===== src/rtl/zbt_access_arbiter.sv =====
`timescale 1ns/1ps
`default_nettype none
// ============================================================================
// Module  : zbt_access_arbiter
// Brief   : Slot-based video/audio arbiter for one ZBT SRAM port, with idle
//           gap cycles between owners. Macro ZBT_ARB_AUDIO_URGENT_EN lets a
//           starving audio client win ties and preempt video mid-slot.
// Rev     : 1.0
// ============================================================================
module zbt_access_arbiter #(
    parameter int SLOT_LEN = 16,
    parameter int GAP_LEN  = 2
) (
    input  logic        clock,
    input  logic        resetn,
    input  logic        Video_Req_I,
    input  logic        Audio_Req_I,
    input  logic        Audio_Urgent_I,
    output logic        Video_ZBT_Access_O,
    output logic        Audio_ZBT_Access_O,
    input  logic [18:0] Video_ZBT_Address_I,
    input  logic [31:0] Video_ZBT_Write_Data_I,
    input  logic        Video_ZBT_Write_En_I,
    input  logic [18:0] Audio_ZBT_Address_I,
    input  logic [31:0] Audio_ZBT_Write_Data_I,
    input  logic        Audio_ZBT_Write_En_I,
    output logic [18:0] ZBT_Address_O,
    output logic [31:0] ZBT_Write_Data_O,
    output logic        ZBT_Write_En_O,
    output logic [1:0]  Owner_O
);
    localparam int CNT_MAX = (SLOT_LEN > GAP_LEN) ? SLOT_LEN : GAP_LEN;
    localparam int CNT_W   = $clog2(CNT_MAX + 1);
    localparam logic [CNT_W-1:0] SLOT_RELOAD = CNT_W'(SLOT_LEN - 1);
    localparam logic [CNT_W-1:0] GAP_RELOAD  = CNT_W'(GAP_LEN - 1);
    localparam logic [CNT_W-1:0] CNT_ONE     = CNT_W'(1);

    typedef enum logic [1:0] {
        IDLE      = 2'b00,
        GRANT_VID = 2'b01,
        GRANT_AUD = 2'b10,
        GAP       = 2'b11
    } state_t;

    state_t           state_q, state_d;
    logic [CNT_W-1:0] cnt_q, cnt_d;
    logic             last_aud_q, last_aud_d;
    logic             vid_acc_q, vid_acc_d;
    logic             aud_acc_q, aud_acc_d;
    logic [1:0]       owner_q, owner_d;
    logic             audio_urgent;
    logic             vid_preempt;
    logic             pick_vid, pick_aud;

`ifdef ZBT_ARB_AUDIO_URGENT_EN
    localparam logic [CNT_W-1:0] HALF_SLOT = CNT_W'(SLOT_LEN / 2);
    assign audio_urgent = Audio_Req_I & Audio_Urgent_I;
    // cnt_q <= SLOT_LEN/2 means at least SLOT_LEN/2 grant cycles have elapsed
    assign vid_preempt  = audio_urgent & (cnt_q <= HALF_SLOT);
`else
    logic unused_urgent;
    assign unused_urgent = Audio_Urgent_I;
    assign audio_urgent  = 1'b0;
    assign vid_preempt   = 1'b0;
`endif

    always_comb begin
        pick_vid = 1'b0;
        pick_aud = 1'b0;
        if (audio_urgent) begin
            pick_aud = 1'b1;
        end else if (Video_Req_I && Audio_Req_I) begin
            pick_vid = last_aud_q;
            pick_aud = !last_aud_q;
        end else begin
            pick_vid = Video_Req_I;
            pick_aud = Audio_Req_I;
        end
    end

    always_comb begin
        state_d    = state_q;
        cnt_d      = cnt_q;
        last_aud_d = last_aud_q;
        case (state_q)
            IDLE, GAP: begin
                if (state_q == GAP && cnt_q != '0) begin
                    cnt_d = cnt_q - CNT_ONE;
                end else if (pick_vid) begin
                    state_d = GRANT_VID;
                    cnt_d   = SLOT_RELOAD;
                end else if (pick_aud) begin
                    state_d = GRANT_AUD;
                    cnt_d   = SLOT_RELOAD;
                end else begin
                    state_d = IDLE;
                    cnt_d   = '0;
                end
            end
            GRANT_VID: begin
                cnt_d = cnt_q - CNT_ONE;
                if (!Video_Req_I || vid_preempt || (cnt_q == '0 && Audio_Req_I)) begin
                    state_d    = GAP;
                    cnt_d      = GAP_RELOAD;
                    last_aud_d = 1'b0;
                end else if (cnt_q == '0) begin
                    cnt_d = SLOT_RELOAD;
                end
            end
            GRANT_AUD: begin
                cnt_d = cnt_q - CNT_ONE;
                if (!Audio_Req_I || (cnt_q == '0 && Video_Req_I)) begin
                    state_d    = GAP;
                    cnt_d      = GAP_RELOAD;
                    last_aud_d = 1'b1;
                end else if (cnt_q == '0) begin
                    cnt_d = SLOT_RELOAD;
                end
            end
            default: begin
                state_d = IDLE;
                cnt_d   = '0;
            end
        endcase
    end

    // Outputs decoded from the next state so they are flops aligned with state_q
    always_comb begin
        vid_acc_d = (state_d == GRANT_VID);
        aud_acc_d = (state_d == GRANT_AUD);
        case (state_d)
            GRANT_VID: owner_d = 2'b01;
            GRANT_AUD: owner_d = 2'b10;
            GAP:       owner_d = owner_q;
            default:   owner_d = 2'b00;
        endcase
    end

    always_ff @(posedge clock or negedge resetn) begin
        if (!resetn) begin
            state_q    <= IDLE;
            cnt_q      <= '0;
            last_aud_q <= 1'b1;
            vid_acc_q  <= 1'b0;
            aud_acc_q  <= 1'b0;
            owner_q    <= 2'b00;
        end else begin
            state_q    <= state_d;
            cnt_q      <= cnt_d;
            last_aud_q <= last_aud_d;
            vid_acc_q  <= vid_acc_d;
            aud_acc_q  <= aud_acc_d;
            owner_q    <= owner_d;
        end
    end

    always_comb begin
        ZBT_Address_O    = '0;
        ZBT_Write_Data_O = '0;
        ZBT_Write_En_O   = 1'b0;
        case (owner_q)
            2'b01: begin
                ZBT_Address_O    = Video_ZBT_Address_I;
                ZBT_Write_Data_O = Video_ZBT_Write_Data_I;
                ZBT_Write_En_O   = Video_ZBT_Write_En_I & vid_acc_q;
            end
            2'b10: begin
                ZBT_Address_O    = Audio_ZBT_Address_I;
                ZBT_Write_Data_O = Audio_ZBT_Write_Data_I;
                ZBT_Write_En_O   = Audio_ZBT_Write_En_I & aud_acc_q;
            end
            default: begin
                ZBT_Address_O    = '0;
                ZBT_Write_Data_O = '0;
                ZBT_Write_En_O   = 1'b0;
            end
        endcase
    end

    assign Video_ZBT_Access_O = vid_acc_q;
    assign Audio_ZBT_Access_O = aud_acc_q;
    assign Owner_O            = owner_q;

endmodule
`default_nettype wire


===== config.mk =====
export PLATFORM = asap7
export DESIGN_NAME = zbt_access_arbiter
export DESIGN_NICKNAME = d
export VERILOG_FILES = /design/src/rtl/zbt_access_arbiter.sv
export SDC_FILE = /design/constraint.sdc
export NUM_CORES = 1
export LEC_CHECK = 0
export BUFFER_PORTS_ARGS = -buffer_cell BUFx4_ASAP7_75t_R
export CAP_MARGIN = 40
export CORE_MARGIN = 1
export CORE_UTILIZATION = 40
export CORNER = BC
export CTS_BUF_LIST = BUFx8_ASAP7_75t_R
export CTS_CLUSTER_SIZE = 14
export DETAILED_ROUTE_END_ITERATION = 16
export MAX_ROUTING_LAYER = M5
export PLACE_DENSITY = 0.95
export SYNTH_ARGS = -nofsm -noshare
export SYNTH_HDL_FRONTEND = slang
export SYNTH_SLANG_ARGS = --single-unit
export TNS_END_PERCENT = 100

===== constraint.sdc =====
# times in ps, capacitances in fF
create_clock -name clock -period 255 [get_ports clock]
set_input_delay 38.25 -clock clock [delete_from_list [all_inputs] [get_ports clock]]
set_output_delay 38.25 -clock clock [all_outputs]
set_load 1 [all_outputs]

### Word level (Yosys, flattened, before mapping)

Index checks and enable logic that the tools add are counted.

| storage, ports and cells | value |
|---|---|
| output and inout port bits | 56 |
| bits of input ports | 109 |
| flip-flop bits (word level) | 12 |

| cells by class | value |
|---|---|
| multiplexer cells | 22 |
| add/sub/neg operators | 1 |
| reductions and logical operators | 15 |
| equal/unequal tests | 10 |
| bitwise gates (word level) | 2 |

Operators by type and width:

| kind | number |
|---|---|
| 32-bit case mux with 2 select lines | 1 |
| 19-bit case mux with 2 select lines | 1 |
| 5-bit two-way mux | 4 |
| 5-bit case mux with 3 select lines | 1 |
| 2-bit case mux with 3 select lines | 2 |
| 2-bit equality test (second input constant) | 5 |
| 2-bit two-way mux | 5 |
| 4-bit two-way mux | 2 |
| 2-bit by 1-bit equality test with 1-bit output (second input constant) | 3 |
| 5-bit logical NOT | 1 |
| 5-bit nonzero test | 1 |
| 5-bit by 1-bit subtractor with 5-bit output (second input constant) | 1 |
| 1-bit logical AND | 4 |
| 1-bit two-way mux | 4 |
| 2-bit != test (second input constant) | 2 |
| 1-bit case mux with 2 select lines | 2 |
| 1-bit logical NOT | 3 |
| 3-bit AND reduction | 1 |
| 1-bit AND | 2 |
| 2-bit logical NOT | 1 |
| 1-bit logical OR | 2 |
| 2-bit nonzero test | 1 |
| 2-bit OR reduction | 1 |

### Depth between registers and ports, before layout

Gate-level depths: netlist of run 1.

| depth | value |
|---|---|
| depth after elaboration | 8 |
| mapped depth | 5 |
| gate-level depth less buffers | 4 |

### Worst setup path after synthesis of run 1

No wires, ideal clock.

| timing | value |
|---|---|
| path kind | register to register |
| from | reg cnt_q[0] |
| to | reg owner_q[1] (netlist: Owner_O[1]) |
| slack | 84.6 ps |
| stages on the path, launching flop included | 5 |
| arrival time | 155.7 ps |
| required time | 240.3 ps |
| path through | DFFASRHQNx1 AND4x2 AO31x2 AO32x1 OA21x2 |

| on the way | value |
|---|---|
| cells in the longest elaborated chain, start to end | 7 |
| elaborated cells between the ends (all ways) | 15 |
| those cells by class | eq/ne: 3; mux: 5; reduce/logical: 7 |

Ends and longest elaborated chain:

| element | line | RTL |
|---|---|---|
| from (decl) | 46 | `logic [CNT_W-1:0] cnt_q, cnt_d;` |
| from (signal assigned) | 149 | `cnt_q <= cnt_d;` |
| 5-bit logical NOT | 102, 112 |  |
| 1-bit logical AND (on tied branches) | 112, 102 |  |
| 1-bit logical OR (on tied branches) | 112, 102 |  |
| 2-bit two-way mux (on tied branches) | 112, 102 |  |
| 2-bit case mux with 3 select lines * | 85 | `case (state_q)` |
| 2-bit equality test or 2-bit by 1-bit equality test with 1-bit output (tied branches) | 131 | `case (state_d)` |
| 2-bit case mux with 3 select lines | 131 |  |
| to (signal assigned) | 153 | `owner_q <= owner_d;` |
| to (decl) | 50 | `logic [1:0] owner_q, owner_d;` |

Mark *: on every way between the ends. The rest lies on a longest branch, timed or not.
A chain may end at the register's enable or synchronous reset.

### Worst setup path after layout of run 1

| timing | value |
|---|---|
| from | reg owner_q[0] (netlist: Owner_O[0]) |
| to | out ZBT_Address_O[13] |

| on the way | value |
|---|---|
| cells in the longest elaborated chain, start to end | 2 |
| elaborated cells between the ends (all ways) | 3 |
| those cells by class | eq/ne: 2; mux: 1 |

Ends and longest elaborated chain:

| element | line | RTL |
|---|---|---|
| 2-bit equality test or 2-bit by 1-bit equality test with 1-bit output (tied branches) | 161 | `case (owner_q)` |
| 19-bit case mux with 2 select lines * | 161 |  |
| to (decl) | 27 | `output logic [18:0] ZBT_Address_O,` |

Marked as above.

==> key figures, run 1 <==
Timing
  • Crit path time final: 250 ps
  • Final TNS setup: 0 ps
  • Hold Slack: 7.73 ps
  • Final period util: between 90 and 100%
  • Final hold vios: 0
  • Unrepaired setup endpoints after global routing: false
  • Worst Tran Pin Value: 95.5 ps
  • Final setup vio count: 0
  • Max Slew Vio Count: 0
  • Slew margin rel.: between 70% and 80%
  • Worst clock skew: 1.00 ps
  • Fmax: 4010 MHz
  • Setup ws final: between 5 and 6 ps

Final layout
  • Diode count: 0
  • Most common cell after layout, fill and taps aside: BUFx4
  • Fin nets: 412
  • Share of cells above drive strength 1: 63.5%
  • Area Overhead vs Synth: 98.8%
  • Most frequent cells in the layout: 163 x BUFx4, 51 x AO22x1, 12 x DFFASRHQNx1, 12 x TIEHIx1, 10 x INVx1

Clock tree
  • Clk pin slew, worst setup/hold paths: 8 ps
  • Bufs on Longest Clock Path: 2
  • Cts hold-fix bufs: 0
  • CTS tree: done
  • Post-CTS Setup Bufs: 0
  • Root Driver: BUFx8
  • Inserted Clock Buffers: 3
  • H-tree levels: 1
  • Sink Count: 12
  • PostCTS Resize Cnt: 0
  • Worst-skew pair later-pin latency: 32 ps

Global routing
  • Global-route wire length before repair: approximately 1200 µm
  • Vias in the first global route: 2,094
  • M4 Use GR: between 7 and 8%
  • Grt peak-use layer: M2
  • GR Util M2: 25.2%
  • GR Layer Usage M3: 23.4%
  • Largest net degree at the start of global routing: 47
  • Total gr overflow: 0
  • Total global-route track usage: 16.7%

Pwr
  • Power per cell area: 26,800 nW/µm²
  • Total power: ~980 µW
  • Pleak: ~21 nW
  • Worst IR drop on VDD: 6.16 mV

Critical path
  • CP required: about 220 ps
  • Critical path startpoint category: flip-flop
  • Critical Path End Type: output port
  • CP Class: flip-flop to output port
  • CP max FO: 46
  • Buffers & Inverters on Critical Path: 3
  • Crit-path cells: INVx1 -> AND2x2 -> BUFx3 -> AO22x1 -> BUFx4
  • Worst path arrival time: 211 ps
  • Slowest stage cell, crit path: DFFASRHQNx1
  • CP top delay family: buffers and inverters
  • Slowest cell delay on critical path: 48 ps

Placed design
  • GPL Wtd Cong: 0.678
  • Post-DP HPWL: 721 µm
  • # port buffers: 163
  • Place WS: roughly 43 ps

Die
  • Die W: 8.78 µm
  • Die area: just under 80 µm²
  • Num ports: between 150 and 200
  • Die height: 8.78 µm
  • Initial core utilization: roughly 42%
  • Area of the core: 43.7 µm²
  • Rows: 24

Route
  • Vias post-DR: 2,292
  • 1st-pass router iterations: 3
  • Drt via density: approximately 6.6
  • DRC Markers: 0
  • Routed WL: around 830 µm
  • Starting DRT DRC Count: 61
  • Per-cell routed wire length: between 2 and 2.5 µm
  • Antenna-violating nets left: 0

Synth
  • Synth unique cells: 29
  • Cells after Synth: around 140
  • Post-Syn Area: 18.4 µm²
  • Register bit total from synthesis: 12
  • Sequential fraction of the synthesis area: 24.7%
  • Syn avg cell area: 0.135 µm²
  • Synthesis Warnings: 1

Hold path
  • Path type of the worst min-delay path: input pin to asynchronous set/reset pin

Run status
  • Outcome: complete, no violations

Flow run
  • Number of max-cap violations: 0
-- worst register-to-register path: stages, from the launching register on --
cell	delay [ps]
DFFASRHQNx1	67
AND2x2	22
AO31x2	23
AO32x1	34
OA21x2	21
-- cell type report --
type,instances,area (µm²)
Clock buffer,3,0.525
Fill cell,240,7.16
Inverter,10,0.437
Multi-Input combinational cell,99,12.3
Sequential cell,12,4.55
Tap cell,48,1.40
Tie cell,12,0.525
Timing Repair Buffer,165,16.9
-- kinds of logic (layout without fill, tap and decap cells) --
kind of cell | Yosys count | after routing | synth area share [%]
xor gates and xnor gates | 3 | 3 | 2.61
and+or+nand+nor | 21 | 21 | 12.1
AOI/OAI and AO/OA | 75 | 75 | 52.0
DFF | 12 | 12 | 24.7
buffers and inverters | 24 | 178 | 8.32
other | 1 | 12 | 0.238
-- power breakdown --
| group | leakage [nW] | internal (mW) | switching [mW] |
|---|---|---|---|
| Combinational | 19.2 | 0.481 | 0.274 |
| Clock | 0.457 | 0.0531 | 0.0226 |
| Sequential | 1.40 | 0.111 | 0.0381 |
| Total | 21.1 | 0.645 | 0.334 |
-- registers in the layout, indices dropped and copies added, names as in the netlist --
| signal | flops |
|---|---|
| state_q | 2 |
| last_aud_q | 1 |
| Video_ZBT_Access_O | 1 |
| Audio_ZBT_Access_O | 1 |
| Owner_O | 2 |
| cnt_q | 5 |
-- Yosys cell counts --
master / count / area share (%)
AND2x2: 7 / 3.3
AND3x1: 4 / 1.9
AND4x1: 1 / 0.55
AND4x2: 1 / 0.63
AND5x2: 1 / 1.6
AO21x1: 6 / 2.9
AO221x1: 1 / 0.79
AO22x1: 51 / 36
AO31x2: 1 / 1.3
AO32x1: 1 / 0.63
AO33x2: 1 / 0.79
AOI21x1: 2 / 1.3
AOI22x1: 1 / 0.79
BUFx2: 11 / 4.4
BUFx3: 2 / 0.95
BUFx4f: 1 / 0.63
DFFASRHQNx1: 12 / 25
INVx1: 10 / 2.4
NAND2x1: 1 / 0.48
NAND3x1: 1 / 0.87
NOR2x1: 3 / 1.4
NOR3x1: 1 / 0.87
OA211x2: 3 / 1.9
OA21x2: 4 / 2.2
OA31x2: 1 / 1.2
OAI21x1: 3 / 1.9
OR2x2: 1 / 0.48
TIEHIx1: 1 / 0.24
XNOR2x2: 3 / 2.6
-- through the flow --
stage | area, µm² | util [%] | std cells
floorplan | 18.9 | - | 147
finish | 36.6 | 83.6 | 349
CTS | 36.6 | 83.6 | 349
global placement | 36.1 | 82.4 | 346
global route | 36.6 | 83.6 | 349
detailed placement | 36.1 | 82.4 | 346
-- path summary, 6_finish.rpt --
| kind | start | end | slack [ps] | cells past startpoint |
|---|---|---|---|---|
| worst min-delay path | resetn | cnt_q[3] | 8 | 1 |
| worst min register to register | Owner_O[0] | Owner_O[0] | 44 | 1 |
| max in group asynchronous | resetn | last_aud_q | 227 | 1 |
| worst max-delay path | Owner_O[0] | ZBT_Address_O[13] | 5 | 5 |
| worst max register to register | state_q[1] | Owner_O[1] | 73 | 4 |
| min in group clock | Audio_Req_I | state_q[1] | 35 | 3 |
-- metal layers --
layer  routed length (µm)  share of wire (%)
M5                     93                 11
M4                    136                 16
M7                      0                  0
M3                    341                 41
M2                    258                 31
M6                      0                  0
Power figures use the tool's default switching activity.
==> run 2: changes to the inputs <==
--- a/config.mk
+++ b/config.mk
@@ -5,16 +5,18 @@
 export SDC_FILE = /design/constraint.sdc
 export NUM_CORES = 1
 export LEC_CHECK = 0
+export ABC_AREA = 1
 export BUFFER_PORTS_ARGS = -buffer_cell BUFx4_ASAP7_75t_R
 export CAP_MARGIN = 40
 export CORE_MARGIN = 1
-export CORE_UTILIZATION = 40
+export CORE_UTILIZATION = 38
 export CORNER = BC
 export CTS_BUF_LIST = BUFx8_ASAP7_75t_R
 export CTS_CLUSTER_SIZE = 14
 export DETAILED_ROUTE_END_ITERATION = 16
 export MAX_ROUTING_LAYER = M5
-export PLACE_DENSITY = 0.95
+export PLACE_DENSITY = 0.92
+export RECOVER_POWER = 100
 export SYNTH_ARGS = -nofsm -noshare
 export SYNTH_HDL_FRONTEND = slang
 export SYNTH_SLANG_ARGS = --single-unit
==> constraint.sdc (replaced) <==
# times in ps, capacitances in fF
create_clock -name clock -period 230 [get_ports clock]
set_input_delay 34.5 -clock clock [delete_from_list [all_inputs] [get_ports clock]]
set_output_delay 34.5 -clock clock [all_outputs]
set_load 1 [all_outputs]
==> run 2 against run 1 <==
  * Die area is 9.7% higher
  * Synthesized cell count grew 13%
  * Sequential share of layout area shrank 0.59 points
  * Clock-buffer cell count increased by 1
  * Register-to-register slack got worse by 44 ps
  * Largest power group unchanged
  * Hold slack worse by 3.4 ps
  * Global-route usage fell by 2.2 points
  * Wire length is 1.8% lower
  * Critical endpoint is now ZBT_Address_O[3]
==> key figures, run 2 <==
Flow run
  • Number of max-cap violations: 0

Timing
  • Crit path time final: 227 ps
  • Worst Tran Pin Value: around 56 ps
  • Hold Slack: 4.34 ps
  • Final hold vios: 0
  • Final TNS setup: 0 ps
  • Slew margin rel.: 82.4%
  • Final period util: 98.8%
  • Unrepaired setup endpoints after global routing: false
  • Fmax: approximately 4400 MHz
  • Max Slew Vio Count: 0
  • Final setup vio count: 0
  • Worst clock skew: 0.884 ps

Die
  • Die height: ~9 µm
  • Rows: 26
  • Area of the core: 50.0 µm²
  • Initial core utilization: around 39%
  • Die W: just over 9 µm
  • Die area: about 85 µm²
  • Num ports: around 170

Critical path
  • CP max FO: 52
  • Critical Path End Type: output port
  • Critical path startpoint category: flip-flop
  • CP required: 196 ps
  • CP Launch Point: Owner_O[1]
  • Worst path arrival time: between 150 and 200 ps
  • CP Class: flip-flop to output port
  • R2R Path Start: cnt_q[0]
  • R2R Setup Slk: 29 ps

Route
  • Drt via density: 6.18
  • Starting DRT DRC Count: 80
  • Vias post-DR: ~2.3k
  • Per-cell routed wire length: 2.17 µm
  • Routed WL: 814 µm
  • Antenna-violating nets left: 0
  • DRC Markers: 0
  • 1st-pass router iterations: 4

Synth
  • Most frequent cell after synthesis: AO22x1
  • Register bit total from synthesis: 12
  • Sequential fraction of the synthesis area: 23.1%
  • Post-Syn Area: 19.7 µm²
  • Asr flop ratio synth: between 90% and 100%
  • Synthesis Warnings: 1
  • Cells after Synth: 153
  • Post-synth top cells: 51 x AO22x1, 17 x INVx1, 13 x NAND2x1
  • Ys flop type: DFFASRHQNx1
  • Syn avg cell area: between 0.1 and 0.15 µm²
  • Main area contributors after synthesis: AO22x1 34%, DFFASRHQNx1 23%, AOI21x1 5.9%
  • Synth unique cells: 19
  • Yosys top cell area share: 34.0%
  • Largest area contributor in the netlist: AO22x1

Global routing
  • Vias in the first global route: 2,183
  • Total global-route track usage: 14.6%
  • Total gr overflow: 0
  • Largest net degree at the start of global routing: 53
  • Global-route wire length before repair: 1190 µm

Final layout
  • Largest reg by FF count: cnt_q
  • Area Overhead vs Synth: 95.0%
  • Largest register FFs: 5
  • Fin nets: 433
  • Most common cell after layout, fill and taps aside: BUFx4
  • Diode count: 0
  • Fin area: 38.4 µm²
  • Most frequent cells in the layout: 162 x BUFx4, 51 x AO22x1, 17 x INVx1
  • Finished Layout Cells: 375
  • Share of cells above drive strength 1: 57.3%

Clock tree
  • H-tree levels: 1
  • Bufs on Longest Clock Path: 2
  • Post-CTS Setup Bufs: 0
  • Inserted Clock Buffers: 3
  • Root Driver: BUFx8
  • CTS tree: done
  • Sink Count: 12
  • Clk pin slew, worst setup/hold paths: 9 ps
  • Worst-skew pair later-pin latency: 32 ps

Placed design
  • # port buffers: 163
  • Placed insts: 371
  • Placed Area: between 30 and 40 µm²
  • Post-DP HPWL: about 710 µm
  • GPL Wtd Cong: between 0.6 and 0.7

Pwr
  • Pleak: 21.5 nW
  • Power per cell area: 32,600 nW/µm²
  • Total power: 1.25 mW
  • Worst IR drop on VDD: 6.19 mV

Hold path
  • Path type of the worst min-delay path: input pin to asynchronous set/reset pin

Run status
  • Outcome: complete, no violations
run 2: metrics by stage:
stage	utilization, %	setup WS, ps
global placement	75.6	37.5
floorplan	-	54.8
global route	76.8	0.354
finish	76.8	2.79
detailed placement	75.6	36.4
CTS	77.0	1.43
run 2: power by group:
group,leakage (nW),total [mW],internal [mW],switching [mW]
clock network,0.609,0.106,0.0782,0.0277
logic,19.5,0.985,0.548,0.437
registers,1.39,0.162,0.130,0.0317
run 2: path summary, 6_finish.rpt:
check,endpoint,cells after the start
max,ZBT_Address_O[3],5
min,cnt_q[1],1
max reg2reg,cnt_q[4],7
min reg2reg,Owner_O[0],1
max in group asynchronous,last_aud_q,1
min in group clock,cnt_q[0],4
run 2: layout make-up:
cell class | instances | area (µm²)
well taps | 52 | 1.52
tie cells | 12 | 0.525
multi-input cells | 112 | 13.5
repair buffers | 165 | 16.9
clock buffers | 4 | 0.700
flip-flops and latches | 12 | 4.55
inverters | 18 | 0.802
fillers | 277 | 11.6
run 2: metal layers:
metal	GRT usage, %	up-vias	routed length (µm)	part of all wire [%]
M6	-	0	0	0
M1	-	884	-	-
M3	19.8	216	353	43
M2	23.0	1129	271	33
M4	5.61	88	107	13
M5	7.05	0	82	10
M7	-	-	0	0
run 2: cells by family after synthesis:
kind of cell / count (synthesis) / share of synthesized area (%)
flops: 12 / 23.1
simple gates: 39 / 21.8
xor+xnor: 3 / 2.44
buf+inv: 28 / 7.77
other cells: 1 / 0.222
compound gates: 70 / 44.7
run 2: what timing repair did:
| item | CTS | global route |
|---|---|---|
| hold buffers | 0 | 0 |
| resized for setup | 0 | 3 |
| endpoints found under the setup margin | 0 | 48 |
run 2: worst max-delay path: stages (launching register included):
cell and delay (ps):
DFFASRHQNx1 50, INVx1 15, NOR2x1 11, BUFx6f 21
AO22x1 30, BUFx4 19
==> run 3: changes to the inputs <==
--- a/config.mk
+++ b/config.mk
@@ -5,11 +5,10 @@
 export SDC_FILE = /design/constraint.sdc
 export NUM_CORES = 1
 export LEC_CHECK = 0
-export ABC_AREA = 1
 export BUFFER_PORTS_ARGS = -buffer_cell BUFx4_ASAP7_75t_R
 export CAP_MARGIN = 40
 export CORE_MARGIN = 1
-export CORE_UTILIZATION = 38
+export CORE_UTILIZATION = 37
 export CORNER = BC
 export CTS_BUF_LIST = BUFx8_ASAP7_75t_R
 export CTS_CLUSTER_SIZE = 14
==> run 3 against run 2 <==
  * Sequential power barely moved
  * Fmax up 1.4%
  * Clock skew grew 0.15 ps
  * Non-clock buffer count grew 3
  * Combinational power shrank 14%
  * Die area is 3.2% lower
  * Design area shrank 3.9%
  * Register-to-register slack better by 14 ps
==> key figures, run 3 (synthesis results as in run 1) <==
Clock tree
  • CTS tree: done
  • Root Driver: BUFx8
  • H-tree levels: 1
  • Bufs on Longest Clock Path: 2
  • Cts hold-fix bufs: 0
  • Inserted Clock Buffers: 3
  • Sink Count: 12
  • Clk pin slew, worst setup/hold paths: 9 ps
  • Worst-skew pair later-pin latency: 32 ps

Die
  • Die area: 81.9 µm²
  • Num ports: between 150 and 200
  • Area of the core: 47.4 µm²
  • Die W: 9.05 µm
  • Rows: 25
  • Initial core utilization: 38.8%
  • Die height: just over 9 µm

Critical path
  • Worst flop-to-flop path endpoint: Owner_O[0]
  • CP Class: flip-flop to output port
  • CP Launch Point: Owner_O[1]
  • Critical Path End Type: output port
  • CP max FO: 22
  • FF-to-FF path depth: 4
  • CP required: 196 ps
  • R2R Setup Slk: 43 ps
  • Critical path startpoint category: flip-flop
  • Worst path arrival time: 190 ps
  • R2R Path Start: cnt_q[0]

Route
  • M2 Wirelength: 234 µm
  • WL M3: 355 µm
  • Drt via density: 6.50
  • DRC Markers: 0
  • Antenna-violating nets left: 0
  • M4 wire length: 153 µm
  • Starting DRT DRC Count: 60
  • Per-cell routed wire length: 2.35 µm
  • Routed WL: approximately 840 µm
  • 1st-pass router iterations: 4
  • Vias post-DR: 2,309

Final layout
  • Multi-input logic area: between 10 and 15 µm²
  • Largest register FFs: 5
  • Diode count: 0
  • Finished Layout Cells: 355
  • Share of cells above drive strength 1: 63.6%
  • Post-layout util: 77.9%
  • Most frequent cells in the layout: 162 x BUFx4, 51 x AO22x1, 12 x DFFASRHQNx1, 12 x TIEHIx1, 10 x INVx1
  • Fin nets: 415
  • Most common cell after layout, fill and taps aside: BUFx4
  • Area Overhead vs Synth: 101%
  • Storage cell area: 4.55 µm²
  • Fillers: around 250
  • Fin area: 36.9 µm²
  • Largest reg by FF count: cnt_q

Timing
  • Unrepaired setup endpoints after global routing: false
  • Crit path time final: 224 ps
  • Fmax: 4460 MHz
  • Worst Tran Pin Value: 62.8 ps
  • Worst clock skew: slightly above 1 ps
  • Final TNS setup: 0 ps
  • Final setup vio count: 0
  • Final period util: 97.5%
  • Max Slew Vio Count: 0
  • Final hold vios: 0
  • Slew margin rel.: 80.4%

Hold path
  • Path type of the worst min-delay path: input pin to asynchronous set/reset pin

Placed design
  • Post-DP HPWL: 728 µm
  • GPL Wtd Cong: roughly 0.67
  • # port buffers: around 160
  • Placed Area: around 36 µm²
  • Placed insts: 351

Global routing
  • Total gr overflow: 0
  • GR Util M2: between 20% and 30%
  • Global-route wire length before repair: roughly 1200 µm
  • GR Layer Usage M3: 23.4%
  • Vias in the first global route: 2,074
  • M4 Use GR: 7.14%
  • Grt peak-use layer: M3
  • Largest net degree at the start of global routing: 23
  • Total global-route track usage: 15.6%

Pwr
  • Pleak: 21.4 nW
  • Power per cell area: 30,200 nW/µm²
  • Worst IR drop on VDD: about 5.3 mV

Flow run
  • Number of max-cap violations: 0

Run status
  • Outcome: complete, no violations
==> run 3: area by class of cell <==
type	count	area share (%)
multi-input cells	99	33.0
clock buffers	4	1.90
repair buffers	168	46.3
well taps	50	3.95
inverters	10	1.19
tie cells	12	1.42
flip-flops and latches	12	12.3
==> run 3: worst max-delay path: stages, from the launching register on <==
cell,delay [ps]
DFFASRHQNx1,43
INVx1,13
AND2x2,27
BUFx3,28
AO22x1,24
BUFx4,19
==> run 3: worst max-delay path by stage <==
stage	to	cells after the start
global placement	ZBT_Write_Data_O[22]	5
global route	ZBT_Write_Data_O[4]	5
CTS	ZBT_Write_Data_O[22]	5
detailed placement	ZBT_Write_Data_O[22]	5
floorplan	Owner_O[1]	4
finish	ZBT_Write_Data_O[25]	5
==> run 3: metrics by stage <==
stage          hold slack (ps)  worst slack [ps]  power (mW)
6_report                  3.79              5.83        1.11
5_1_grt                   4.86            0.0965        1.15
4_1_cts                   3.51              5.73        1.12
3_5_place_dp              42.7              40.7        1.01
3_3_place_gp              41.9              43.2        1.01
2_1_floorplan             8.71              59.6       0.605
==> run 3: power by group <==
part,total [mW],internal (mW),switching [mW]
combinational,0.847,0.540,0.308
sequential,0.160,0.123,0.0366
clock,0.106,0.0782,0.0278
total,1.11,0.741,0.372
==> run 3: per-layer routing <==
metal	vias to the layer above	share of wire (%)
M2	1123	28
M4	94	18
M3	232	42
M5	0	11
M7	-	0
M6	0	0
M1	860	-
==> run 3: repair_timing <==
action	CTS	global route
setup buffers	0	0
endpoints found under the setup margin	0	27
resized for setup	0	1
